Note: the PDK is modified. The flow below ran on ASAP7 with modified .lib files, in which the cells' delays, pin capacitances and power were randomly rescaled. The results are therefore not those of the original ASAP7. The other PDK files (.lef, .gds, wire RC) are unchanged.

File: config.mk
export PLATFORM = asap7
export DESIGN_NAME = zero_strip_serializer
export DESIGN_NICKNAME = d
export VERILOG_FILES = /design/src/rtl/zero_strip_serializer.sv
export SDC_FILE = /design/constraint.sdc
export NUM_CORES = 1
export LEC_CHECK = 0
export BC_NLDM_LIB_FILES = /design/modified/asap7sc7p5t_AO_RVT_FF_nldm_211120.lib /design/modified/asap7sc7p5t_INVBUF_RVT_FF_nldm_220122.lib /design/modified/asap7sc7p5t_OA_RVT_FF_nldm_211120.lib /design/modified/asap7sc7p5t_SIMPLE_RVT_FF_nldm_211120.lib /design/modified/asap7sc7p5t_SEQ_RVT_FF_nldm_220123.lib
export BUFFER_PORTS_ARGS = -buffer_cell BUFx2_ASAP7_75t_R
export CAP_MARGIN = 20
export CORE_AREA = 0.5 0.5 5.1 5.3
export CORNER = BC
export DETAILED_ROUTE_END_ITERATION = 16
export DIE_AREA = 0 0 5.6 5.8
export PLACE_DENSITY = 0.68
export REMOVE_ABC_BUFFERS = 1
export SKIP_LAST_GASP = 1
export SYNTH_ARGS = -nofsm -noshare
export SYNTH_HDL_FRONTEND = slang
export SYNTH_SLANG_ARGS = --single-unit
export TNS_END_PERCENT = 1
File: constraint.sdc
# times in ps, capacitances in fF
create_clock -name Clk -period 362 [get_ports Clk]
set_input_delay 72.4 -clock Clk [delete_from_list [all_inputs] [get_ports Clk]]
set_output_delay 72.4 -clock Clk [all_outputs]
set_load 1 [all_outputs]
File: src/rtl/zero_strip_serializer.sv
// Wide-to-narrow serializer: emits a word LSB chunk first and, optionally, stops
// after the highest non-zero chunk so the receiver can zero-fill the rest.
module zero_strip_serializer #(
  parameter int WIDE_WIDTH      = 8,
  parameter int NARROW_WIDTH    = 4,
  parameter bit SKIP_ZERO_UPPER = 1'b1,
  localparam int NUM_BEATS      = WIDE_WIDTH / NARROW_WIDTH,
  localparam int IDXW           = (NUM_BEATS > 1) ? $clog2(NUM_BEATS) : 1
) (
  input  logic                    Clk,
  input  logic                    Reset,
  input  logic [WIDE_WIDTH-1:0]   Data_In,
  input  logic                    In_Valid,
  output logic                    In_Ready,
  output logic [NARROW_WIDTH-1:0] Data_Out,
  output logic                    Out_Valid,
  input  logic                    Out_Ready,
  output logic                    Out_Last,
  output logic [IDXW-1:0]         Beat_Idx
);

  generate
    if ((WIDE_WIDTH % NARROW_WIDTH) != 0 || WIDE_WIDTH <= NARROW_WIDTH) begin : g_bad_params
      $error("zero_strip_serializer: WIDE_WIDTH must be a multiple of and larger than NARROW_WIDTH");
    end
  endgenerate

  typedef enum logic [0:0] {
    IDLE = 1'b0,
    SEND = 1'b1
  } state_t;

  state_t                  state_reg, state_next;
  logic [WIDE_WIDTH-1:0]   word_reg, word_next;
  logic [IDXW-1:0]         beat_idx_reg, beat_idx_next;
  logic [IDXW-1:0]         last_idx_reg, last_idx_next;

  logic [NARROW_WIDTH-1:0] in_chunk   [NUM_BEATS];
  logic [NARROW_WIDTH-1:0] word_chunk [NUM_BEATS];
  logic [NUM_BEATS-1:0]    in_chunk_nz;
  logic [IDXW-1:0]         last_idx_in;

  logic out_valid;
  logic out_last;
  logic in_ready;
  logic in_fire;
  logic beat_fire;

  genvar gi;
  generate
    for (gi = 0; gi < NUM_BEATS; gi++) begin : g_chunk
      assign in_chunk[gi]    = Data_In[gi*NARROW_WIDTH +: NARROW_WIDTH];
      assign word_chunk[gi]  = word_reg[gi*NARROW_WIDTH +: NARROW_WIDTH];
      assign in_chunk_nz[gi] = |in_chunk[gi];
    end
  endgenerate

  // Index of the final beat for the incoming word; an all-zero word still sends chunk 0.
  always_comb begin
    last_idx_in = SKIP_ZERO_UPPER ? '0 : IDXW'(NUM_BEATS - 1);
    if (SKIP_ZERO_UPPER) begin
      for (int i = 0; i < NUM_BEATS; i++) begin
        if (in_chunk_nz[i]) last_idx_in = IDXW'(i);
      end
    end
  end

  always_ff @(posedge Clk) begin
    if (Reset) begin
      state_reg    <= IDLE;
      word_reg     <= '0;
      beat_idx_reg <= '0;
      last_idx_reg <= '0;
    end else begin
      state_reg    <= state_next;
      word_reg     <= word_next;
      beat_idx_reg <= beat_idx_next;
      last_idx_reg <= last_idx_next;
    end
  end

  always_comb begin
    state_next    = state_reg;
    word_next     = word_reg;
    beat_idx_next = beat_idx_reg;
    last_idx_next = last_idx_reg;

    out_valid = (state_reg == SEND);
    out_last  = out_valid && (beat_idx_reg == last_idx_reg);
    beat_fire = out_valid && Out_Ready;
    // Accepting on the last-beat edge lets words stream back to back without a bubble.
    in_ready  = (state_reg == IDLE) || (out_last && Out_Ready);
    in_fire   = In_Valid && in_ready;

    if (in_fire) begin
      state_next    = SEND;
      word_next     = Data_In;
      beat_idx_next = '0;
      last_idx_next = last_idx_in;
    end else if (beat_fire) begin
      if (out_last) begin
        state_next    = IDLE;
        beat_idx_next = '0;
      end else begin
        beat_idx_next = beat_idx_reg + 1'b1;
      end
    end
  end

  assign In_Ready  = in_ready;
  assign Out_Valid = out_valid;
  assign Out_Last  = out_last;
  assign Beat_Idx  = beat_idx_reg;
  assign Data_Out  = out_valid ? word_chunk[beat_idx_reg] : '0;

endmodule

File: asap7_excerpts/config.mk
# From asap7/config.mk (excerpt)
# The design's config.mk overrides what is set with ?=.
export DONT_USE_CELLS          = *x1p*_ASAP7* *xp*_ASAP7*
export DONT_USE_CELLS          += SDF* ICG*
export IO_PLACER_H             ?= M4
export IO_PLACER_V             ?= M5
export PLACE_DENSITY ?= 0.60
export MIN_ROUTING_LAYER       ?= M2
export MIN_CLK_ROUTING_LAYER   ?= M4
export MAX_ROUTING_LAYER       ?= M7
File: asap7_excerpts/tech.lef
# From asap7/lef/asap7_tech_1x_201209.lef (excerpt)
LAYER M1
  TYPE ROUTING ;
  DIRECTION VERTICAL ;
  PITCH 0.036 ;
  WIDTH 0.018 ;
END M1
LAYER M2
  TYPE ROUTING ;
  DIRECTION HORIZONTAL ;
  WIDTH 0.018 ;
  PITCH 0.045 0.036 ;
END M2
LAYER M3
  TYPE ROUTING ;
  DIRECTION VERTICAL ;
  PITCH 0.036 ;
  WIDTH 0.018 ;
END M3
LAYER M4
  TYPE ROUTING ;
  DIRECTION HORIZONTAL ;
  PITCH 0.048 ;
  WIDTH 0.024 ;
END M4
LAYER M5
  TYPE ROUTING ;
  DIRECTION VERTICAL ;
  PITCH 0.048 ;
  WIDTH 0.024 ;
END M5
LAYER M6
  TYPE ROUTING ;
  DIRECTION HORIZONTAL ;
  PITCH 0.064 ;
  WIDTH 0.032 ;
END M6
LAYER M7
  TYPE ROUTING ;
  DIRECTION VERTICAL ;
  PITCH 0.064 ;
  WIDTH 0.032 ;
  TYPE ROUTING ;
  DIRECTION VERTICAL ;
END M7
# From asap7/lef/asap7sc7p5t_28_R_1x_220121a.lef (excerpt)
SITE asap7sc7p5t
  CLASS CORE ;
  SIZE 0.054 BY 0.270 ;
END asap7sc7p5t
File: asap7_excerpts/setRC.tcl
# From asap7/setRC.tcl (excerpt)
# kohm/um and fF/um, for estimates until the routed wires are extracted.
set_layer_rc -layer M2 -resistance 4.62311E-02 -capacitance 1.84542E-01
set_layer_rc -layer M3 -resistance 3.63251E-02 -capacitance 1.53955E-01
set_layer_rc -layer M4 -resistance 2.03083E-02 -capacitance 1.89434E-01
set_layer_rc -layer M5 -resistance 1.93005E-02 -capacitance 1.71593E-01
set_layer_rc -layer M6 -resistance 1.18619E-02 -capacitance 1.76146E-01
set_layer_rc -layer M7 -resistance 1.25311E-02 -capacitance 1.47030E-01
set_wire_rc -signal -resistance 3.23151E-02 -capacitance 1.73323E-01
set_wire_rc -clock -resistance 5.13971E-02 -capacitance 1.44549E-01
File: asap7_excerpts/modified/cells.lib
/* Modified .lib (not the original ASAP7 values) */
/* Excerpt of the modified library that the flow read. It holds, for a selection of cell families,
   the type with the most instances after synthesis. It also covers part of the worst setup path
   after synthesis. Delay tables are given for some arcs of that path, cut to the rows and columns
   near its slews and loads. Where several tables fit an arc's edges, the slowest sets its delay;
   tables that set no delay on this path are left out. The other tables are samples, cut to their
   first index points. Units and nominal conditions, the same in each file, are given once.
   Everything else is left out. */
/* /design/modified/asap7sc7p5t_AO_RVT_FF_nldm_211120.lib (modified) */
library (asap7sc7p5t_AO_RVT_FF_nldm_211120) {
  delay_model : table_lookup;
  capacitive_load_unit (1,ff);
  leakage_power_unit : "1pW";
  time_unit : "1ps";
  voltage_unit : "1V";
  nom_voltage : 0.77;
  lu_table_template (delay_template_7x7_x1) {
    variable_1 : input_net_transition;
    variable_2 : total_output_net_capacitance;
  }
  power_lut_template (power_template_7x7_x1) {
    variable_1 : input_transition_time;
    variable_2 : total_output_net_capacitance;
  }
  cell (AOI221x1_ASAP7_75t_R) {
    area : 0.20412;
    leakage_power () {
      value : 46.5134;
    }
    pin (Y) {
      direction : output;
      function : "(!A1 * !B1 * !C) + (!A1 * !B2 * !C) + (!A2 * !B1 * !C) + (!A2 * !B2 * !C)";
      timing () {
        related_pin : "A1";
        timing_sense : negative_unate;
        timing_type : combinational;
        cell_rise (delay_template_7x7_x1) {
          index_1 ("5, 10");
          index_2 ("0.72, 1.44");
          values ( \
            "8.314, 10.5776", \
            "9.14158, 11.4338" \
          );
        }
      }
      internal_power () {
        related_pin : "C";
        when : "(!A1 * !A2 * !B1 * !B2)";
        rise_power (power_template_7x7_x1) {
          index_1 ("5, 10, 20");
          index_2 ("0.72, 1.44");
          values ( \
            "0.388907, 0.393646", \
            "0.379405, 0.384305", \
            "0.378232, 0.381847" \
          );
        }
      }
    }
    pin (A1) {
      direction : input;
      capacitance : 0.946393;
      rise_capacitance : 0.929844;
      fall_capacitance : 0.946393;
    }
    pin (A2) {
      direction : input;
      capacitance : 0.901818;
      rise_capacitance : 0.892137;
      fall_capacitance : 0.901818;
    }
    pin (B1) {
      direction : input;
      capacitance : 0.948716;
      rise_capacitance : 0.933595;
      fall_capacitance : 0.948716;
    }
    pin (B2) {
      direction : input;
      capacitance : 0.909082;
      rise_capacitance : 0.90011;
      fall_capacitance : 0.909082;
    }
    pin (C) {
      direction : input;
      capacitance : 0.924741;
      rise_capacitance : 0.924741;
      fall_capacitance : 0.923601;
    }
  }
}
/* /design/modified/asap7sc7p5t_INVBUF_RVT_FF_nldm_220122.lib (modified) */
library (asap7sc7p5t_INVBUF_RVT_FF_nldm_211120) {
  lu_table_template (delay_template_7x7_x1) {
    variable_1 : input_net_transition;
    variable_2 : total_output_net_capacitance;
  }
  cell (BUFx2_ASAP7_75t_R) {
    area : 0.0729;
    leakage_power () {
      value : 53.0569;
    }
    pin (Y) {
      direction : output;
      function : "A";
    }
    pin (A) {
      direction : input;
      capacitance : 0.513567;
      rise_capacitance : 0.513567;
      fall_capacitance : 0.513268;
    }
  }
  cell (BUFx4f_ASAP7_75t_R) {
    area : 0.11664;
    pin (Y) {
      direction : output;
      function : "A";
      timing () {
        related_pin : "A";
        timing_sense : positive_unate;
        timing_type : combinational;
        cell_rise (delay_template_7x7_x1) {
          index_1 ("10, 20, 40");
          index_2 ("2.88, 5.76, 11.52, 23.04");
          values ( \
            "11.5169, 13.4219, 16.837, 23.324", \
            "13.7062, 15.6165, 19.0165, 25.4805", \
            "16.6317, 18.6044, 22.0798, 28.5672" \
          );
        }
      }
    }
    pin (A) {
      direction : input;
      capacitance : 0.970055;
      rise_capacitance : 0.970055;
      fall_capacitance : 0.969557;
    }
  }
  cell (INVx1_ASAP7_75t_R) {
    area : 0.04374;
    leakage_power () {
      value : 15.6558;
    }
    pin (Y) {
      direction : output;
      function : "!A";
      timing () {
        related_pin : "A";
        timing_sense : negative_unate;
        timing_type : combinational;
        cell_rise (delay_template_7x7_x1) {
          index_1 ("5, 10");
          index_2 ("0.72, 1.44, 2.88");
          values ( \
            "5.19954, 7.1766, 11.048", \
            "6.6792, 8.86013, 12.7141" \
          );
        }
      }
    }
    pin (A) {
      direction : input;
      capacitance : 0.74525;
      rise_capacitance : 0.745209;
      fall_capacitance : 0.74525;
    }
  }
}
/* /design/modified/asap7sc7p5t_OA_RVT_FF_nldm_211120.lib (modified) */
library (asap7sc7p5t_OA_RVT_FF_nldm_211120) {
  lu_table_template (delay_template_7x7_x1) {
    variable_1 : input_net_transition;
    variable_2 : total_output_net_capacitance;
  }
  cell (OA211x2_ASAP7_75t_R) {
    area : 0.11664;
    leakage_power () {
      value : 58.2311;
    }
    pin (Y) {
      direction : output;
      function : "(A1 * B * C) + (A2 * B * C)";
    }
    pin (A1) {
      direction : input;
      capacitance : 0.514108;
      rise_capacitance : 0.509807;
      fall_capacitance : 0.514108;
    }
    pin (A2) {
      direction : input;
      capacitance : 0.541898;
      rise_capacitance : 0.541564;
      fall_capacitance : 0.541898;
    }
    pin (B) {
      direction : input;
      capacitance : 0.415166;
      rise_capacitance : 0.415166;
      fall_capacitance : 0.408776;
    }
    pin (C) {
      direction : input;
      capacitance : 0.424898;
      rise_capacitance : 0.424898;
      fall_capacitance : 0.417185;
    }
  }
  cell (OAI21x1_ASAP7_75t_R) {
    area : 0.11664;
    pin (Y) {
      direction : output;
      function : "(!A1 * !A2) + (!B)";
      timing () {
        related_pin : "A2";
        timing_sense : negative_unate;
        timing_type : combinational;
        cell_rise (delay_template_7x7_x1) {
          index_1 ("10, 20, 40");
          index_2 ("0.72, 1.44");
          values ( \
            "7.65334, 9.3103", \
            "9.2414, 11.1341", \
            "11.5446, 13.8558" \
          );
        }
      }
    }
    pin (A1) {
      direction : input;
      capacitance : 1.17725;
      rise_capacitance : 1.17725;
      fall_capacitance : 1.16367;
    }
    pin (A2) {
      direction : input;
      capacitance : 1.02497;
      rise_capacitance : 1.02373;
      fall_capacitance : 1.02497;
    }
    pin (B) {
      direction : input;
      capacitance : 1.30995;
      rise_capacitance : 1.30936;
      fall_capacitance : 1.30995;
    }
  }
}
/* /design/modified/asap7sc7p5t_SIMPLE_RVT_FF_nldm_211120.lib (modified) */
library (asap7sc7p5t_SIMPLE_RVT_FF_nldm_250407) {
  lu_table_template (delay_template_7x7) {
    variable_1 : input_net_transition;
    variable_2 : total_output_net_capacitance;
  }
  power_lut_template (power_template_7x7) {
    variable_1 : input_transition_time;
    variable_2 : total_output_net_capacitance;
  }
  cell (AND4x1_ASAP7_75t_R) {
    area : 0.10206;
    cell_leakage_power : 25.5566;
    leakage_power () {
      value : 25.5566;
    }
    pin (Y) {
      direction : output;
      function : "(A * B * C * D)";
      timing () {
        related_pin : "A";
        timing_sense : positive_unate;
        timing_type : combinational;
        cell_rise (delay_template_7x7) {
          index_1 ("5, 10");
          index_2 ("0.72, 1.44");
          values ( \
            "14.8468, 17.0973", \
            "15.7497, 17.9992" \
          );
        }
      }
    }
    pin (A) {
      direction : input;
      capacitance : 0.789108;
      rise_capacitance : 0.787666;
      fall_capacitance : 0.789108;
    }
    pin (B) {
      direction : input;
      capacitance : 0.736631;
      rise_capacitance : 0.736631;
      fall_capacitance : 0.723979;
    }
    pin (C) {
      direction : input;
      capacitance : 0.734533;
      rise_capacitance : 0.734533;
      fall_capacitance : 0.720758;
    }
    pin (D) {
      direction : input;
      capacitance : 0.756067;
      rise_capacitance : 0.756067;
      fall_capacitance : 0.741418;
    }
  }
  cell (NAND2x1_ASAP7_75t_R) {
    area : 0.08748;
    cell_leakage_power : 63.5298;
    leakage_power () {
      value : 63.5298;
    }
    pin (Y) {
      direction : output;
      function : "(!A) + (!B)";
      timing () {
        related_pin : "A";
        timing_sense : negative_unate;
        timing_type : combinational;
        cell_rise (delay_template_7x7) {
          index_1 ("5, 10, 20");
          index_2 ("0.72, 1.44, 2.88");
          values ( \
            "6.82435, 8.58634, 12.0114", \
            "8.2667, 10.0392, 13.4876", \
            "10.819, 12.928, 16.5123" \
          );
        }
      }
    }
    pin (A) {
      direction : input;
      capacitance : 1.20846;
      rise_capacitance : 1.20846;
      fall_capacitance : 1.17075;
    }
    pin (B) {
      direction : input;
      capacitance : 1.21022;
      rise_capacitance : 1.20841;
      fall_capacitance : 1.21022;
    }
  }
  cell (NOR2x1_ASAP7_75t_R) {
    area : 0.08748;
    cell_leakage_power : 26.6063;
    leakage_power () {
      value : 26.6063;
    }
    pin (Y) {
      direction : output;
      function : "(!A * !B)";
      timing () {
        related_pin : "A";
        timing_sense : negative_unate;
        timing_type : combinational;
        cell_rise (delay_template_7x7) {
          index_1 ("5, 10, 20");
          index_2 ("0.72, 1.44");
          values ( \
            "5.76612, 7.3715", \
            "6.80184, 8.45846", \
            "8.13618, 10.1113" \
          );
        }
      }
      internal_power () {
        related_pin : "B";
        rise_power (power_template_7x7) {
          index_1 ("5, 10, 20");
          index_2 ("0.72, 1.44, 2.88");
          values ( \
            "0.926615, 0.94803, 0.965252", \
            "0.902807, 0.920565, 0.943969", \
            "0.8986, 0.90761, 0.922535" \
          );
        }
      }
    }
    pin (A) {
      direction : input;
      capacitance : 1.26375;
      rise_capacitance : 1.22119;
      fall_capacitance : 1.26375;
    }
    pin (B) {
      direction : input;
      capacitance : 1.28086;
      rise_capacitance : 1.28086;
      fall_capacitance : 1.27859;
    }
  }
  cell (OR4x1_ASAP7_75t_R) {
    area : 0.10206;
    cell_leakage_power : 54.6321;
    leakage_power () {
      value : 54.6321;
    }
    pin (Y) {
      direction : output;
      function : "(A) + (B) + (C) + (D)";
      timing () {
        related_pin : "A";
        timing_sense : positive_unate;
        timing_type : combinational;
        cell_rise (delay_template_7x7) {
          index_1 ("5, 10, 20");
          index_2 ("0.72, 1.44");
          values ( \
            "13.694, 16.5214", \
            "15.6506, 18.4814", \
            "18.3478, 21.235" \
          );
        }
      }
    }
    pin (A) {
      direction : input;
      capacitance : 0.742331;
      rise_capacitance : 0.742331;
      fall_capacitance : 0.740579;
    }
    pin (B) {
      direction : input;
      capacitance : 0.693419;
      rise_capacitance : 0.680423;
      fall_capacitance : 0.693419;
    }
    pin (C) {
      direction : input;
      capacitance : 0.691937;
      rise_capacitance : 0.677623;
      fall_capacitance : 0.691937;
    }
    pin (D) {
      direction : input;
      capacitance : 0.712401;
      rise_capacitance : 0.696837;
      fall_capacitance : 0.712401;
    }
  }
  cell (XOR2x1_ASAP7_75t_R) {
    area : 0.17496;
    cell_leakage_power : 76.9133;
    leakage_power () {
      value : 76.9133;
    }
    pin (Y) {
      direction : output;
      function : "(A * !B) + (!A * B)";
      timing () {
        related_pin : "A";
        timing_sense : positive_unate;
        timing_type : combinational;
        when : "!B";
        cell_fall (delay_template_7x7) {
          index_1 ("20, 40");
          index_2 ("2.88, 5.76");
          values ( \
            "30.2739, 35.5372", \
            "34.9881, 40.3842" \
          );
        }
      }
    }
    pin (A) {
      direction : input;
      capacitance : 1.78547;
      rise_capacitance : 1.78547;
      fall_capacitance : 1.77209;
    }
    pin (B) {
      direction : input;
      capacitance : 1.78177;
      rise_capacitance : 1.78177;
      fall_capacitance : 1.7173;
    }
  }
}
/* /design/modified/asap7sc7p5t_SEQ_RVT_FF_nldm_220123.lib (modified) */
library (asap7sc7p5t_SEQ_RVT_FF_nldm_220123) {
  lu_table_template (delay_template_7x7) {
    variable_1 : input_net_transition;
    variable_2 : total_output_net_capacitance;
  }
  power_lut_template (passive_power_template_7x1) {
    variable_1 : input_transition_time;
  }
  cell (DFFHQNx1_ASAP7_75t_R) {
    area : 0.2916;
    leakage_power () {
      value : 103.982;
    }
    pin (QN) {
      direction : output;
      function : "IQN";
      timing () {
        related_pin : "CLK";
        timing_sense : non_unate;
        timing_type : rising_edge;
        cell_fall (delay_template_7x7) {
          index_1 ("5, 10");
          index_2 ("1.44, 2.88, 5.76");
          values ( \
            "45.452, 52.7882, 64.0404", \
            "47.3927, 54.7306, 65.9816" \
          );
        }
      }
    }
    pin (CLK) {
      direction : input;
      capacitance : 0.54811;
      rise_capacitance : 0.543321;
      fall_capacitance : 0.54811;
      internal_power () {
        when : "(!D * !QN)";
        fall_power (passive_power_template_7x1) {
          index_1 ("5, 10, 20");
          values ( \
            "0.927021, 0.919538, 0.912879" \
          );
        }
      }
    }
    pin (D) {
      direction : input;
      capacitance : 0.652417;
      rise_capacitance : 0.652417;
      fall_capacitance : 0.650219;
    }
    ff (IQN,IQNN) {
      clocked_on : "CLK";
      next_state : "!D";
    }
  }
}
(results with the modified .lib)
* The excerpt's cells in the synthesized netlist *
instances and area
  library cell                  count  area of all instances (µm²)
  DFFHQNx1                      11     3.208
  NOR2x1                        9      0.787
  INVx1                         9      0.394
  AOI221x1                      8      1.633
  OA211x2                       6      0.700
  NAND2x1                       6      0.525
  BUFx2                         3      0.219
  XOR2x1                        1      0.175
  BUFx4f                        1      0.117
  OAI21x1                       1      0.117
  AND4x1                        1      0.102
  OR4x1                         1      0.102
  types not in the excerpt (5)  7      0.700
  all cells                     64     8.777

* Slew, load and delay along the worst setup path after synthesis *
Ideal clock, no wire load.

start of the path
  kind = register -> output
  launch clock arrival = 0.0 ps

arcs
  library cell  timing arc  transitions   input slew (ps)  fanout  load capacitance (fF)  cell delay (ps)  output arrival (ps)
  DFFHQNx1      CLK -> QN   rise -> fall  0.0              3       3.03                   51.4             51.4
  XOR2x1        A -> Y      fall -> fall  32.3             3       2.89                   33.2             84.6
  OAI21x1       A2 -> Y     fall -> rise  29.0             1       0.97                   11.0             95.6
  BUFx4f        A -> Y      rise -> rise  13.2             10      9.29                   16.2             111.9

end of the path
  arrival = 111.9 ps
  required time = 289.6 ps
  slack = 177.7 ps

(results with the modified .lib)
==> impl_results.md <==
* Area delta synth->final at 25.3%
* Crit path DAT at approximately 210 ps
* DRC at 0
* # Post-CTS Setup Buffers at 0
* Hpwl dp at roughly 120 microns
* Clock slew at reported path FFs at 13 ps
* Reg2reg path depth at 3
* Main combinational cell family by area after synthesis: compound AO/OA/AOI/OAI gates
* Slew @ Worst Pin at 99.9 ps
* WHS Path Cells at 1
* Die area at 32.5 sq um
* Number of synthesized register bits at 11
* Die W at 5.60 microns
* Period minus WS final at about 280 ps
* Unrepaired setup endpoints after global routing: false
* Mapped Cells at 64
* Slew headroom at 68.8%
* Final setup violation count at 0
* Adder-Cell Fraction of Synth Area at 0%
* Netlist cell types at 17
* Pleak at roughly 3.4 nW
* Crit end category: output port
* Total CTS buffers at 3
* RR Startpoint: Beat_Idx
* Final hold vios at 0
* Avg Inst Size Synth at approximately 0.14 sq um
* Initial core utilization at 42.2%
* R2r endpoint: last_idx_reg
* Req. time, crit path at 290 ps
* Number of port buffers at 19
* # Max-Cap Violations at 0
* XOR/XNOR share of the synthesized area at 1.99%
* DR pass1 iterations at 2
* Number of flip-flops in the largest register at 8
* Number of DRC markers in iteration 0 at 23
* Num ports at 20
* Simple-gate area share of the yosys netlist at 17.3%
* R2r setup slk at ~170 ps
* CTS tree: built
* Antenna viol nets, final at 0
* Routed length per instance at 1.34 microns
* Share of layout cells above drive strength 1 at between 30% and 40%
* # resized after CTS at 0
* Hold Crit Class: flip-flop to flip-flop
* Final Net Count at 95
* CTS H-Tree Depth at 1
* Final Cell Area at 11.0 sq um
* GRT Overall Usage at 6.58%
* F_max at 3.54 GHz
* Vias after detailed routing at 644
* Sequential area share after synthesis at between 30 and 40%
* Synthesized area at roughly 8.8 sq um
* Multi-input gate area at 4.64 sq um
* Clock latency on the worst-skew pair at ~24 ps
* Ys Warns at 1
* Max rail drop VDD at 3.12 mV
* Crit Path Class: flip-flop to output port
* DR vias/cell at 5.55
* Startpoint type of the worst setup path: flip-flop
* Core Area at 20.8 sq um
* # hold bufs at CTS at 0
* First-pass GRT wire length at 254 microns
* Placement row count at 17
* Vias in the first global route at 613
* CTS root buf: BUFx2
* Worst Skew at 1.44 ps
* Routability-driven placement congestion ratio at 0.508
* Grt ovf at 0
* Post-Route WL at 155 microns
* Filler cells at 118
* Critical Path Fanout Max at 12
* Antenna Cells at 0
* Reg area at 3.21 sq um
* Die Span Y at 5.80 microns
* Post-synthesis compound-gate area fraction at approximately a third
* Status: complete, no violations
* Hold path startpoint: word_reg[6]
* Max Buffers Root-to-Sink at 2
* Sum of negative setup slack at 0 ps
* Pwr dens at 12200 mW/mm^2
* Worst hold endpoint: word_reg[6]
* Final slew viol count at 0
* DP Area at 10.7 sq um
* Largest net degree at the start of global routing at 13
* Final period util at 78.0%
* CTS sink cnt at 11
## through the flow
step	hold WS [ps]	util [%]	std cells	power (mW)	setup slack [ps]
finish	46.0	52.8	116	0.134	79.8
global route	47.0	52.8	116	0.137	73.4
CTS	45.8	52.8	116	0.134	80.9
detailed placement	45.0	51.3	112	0.0959	110
global placement	45.2	51.3	112	0.0957	112
floorplan	43.2	-	59	0.0863	138
## metal layers
metal	track usage, %	up-vias	share of wire (%)	wire [microns]
M7	0	-	0	0
M6	0	0	0	0
M5	3.07	0	2.6	4
M4	3.81	11	11	17
M3	11.4	48	45	69
M2	14.7	329	41	63
M1	-	256	-	-
## worst max-delay path by stage
stage              from       end  slack [ps]  cells after the start
2_1_floorplan  Beat_Idx  In_Ready         138                      2
3_3_place_gp   Beat_Idx  In_Ready         112                      3
3_5_place_dp   Beat_Idx  In_Ready         110                      3
4_1_cts        Beat_Idx  In_Ready          81                      3
5_1_grt        Beat_Idx  In_Ready          73                      3
6_report       Beat_Idx  In_Ready          80                      3
## cell type report
cell class	instances	area share (%)
repair buffers	19	12.6
flip-flops and latches	11	29.2
multi-input cells	38	42.2
well taps	34	9.02
clock buffers	4	2.92
inverters	10	4.11
## kinds of logic (layout without fill, tap and decap cells)
| logic type | Yosys count | in the layout |
|---|---|---|
| AO/OA/AOI/OAI | 20 | 20 |
| XOR/XNOR | 1 | 1 |
| AND/OR/NAND/NOR | 17 | 17 |
| buffers and inverters | 15 | 33 |
| flip-flops | 11 | 11 |
## power by group
group / switching, mW / internal [mW]
Sequential: 0.00388 / 0.0642
Clock: 0.0159 / 0.0239
Combinational: 0.0121 / 0.0141
## Yosys cell counts
cell	instances	area, sq um
AND4x1	1	0.102
AO21x1	2	0.175
AOI21x1	1	0.117
AOI221x1	8	1.63
BUFx2	3	0.219
BUFx4f	1	0.117
BUFx6f	1	0.146
DFFHQNx1	11	3.21
INVx1	9	0.394
INVx2	1	0.0583
NAND2x1	6	0.525
NOR2x1	9	0.787
OA211x2	6	0.700
OA21x2	2	0.204
OAI21x1	1	0.117
OR4x1	1	0.102
XOR2x1	1	0.175
## cells in the final DEF (no fill, tap or decap), types with 2 or more instances in the layout
master    count
AOI221x1      8
OA21x2        2
INVx1         9
NOR2x1        9
BUFx2        22
NAND2x1       6
DFFHQNx1     11
AO21x1        2
OA211x2       6
## worst max-delay path, stage by stage, from the launching register on
cell and delay [ps]:
DFFHQNx1 86, XOR2x1 44, OAI21x1 34, BUFx2 19
(Power assumes the default switching activity.)
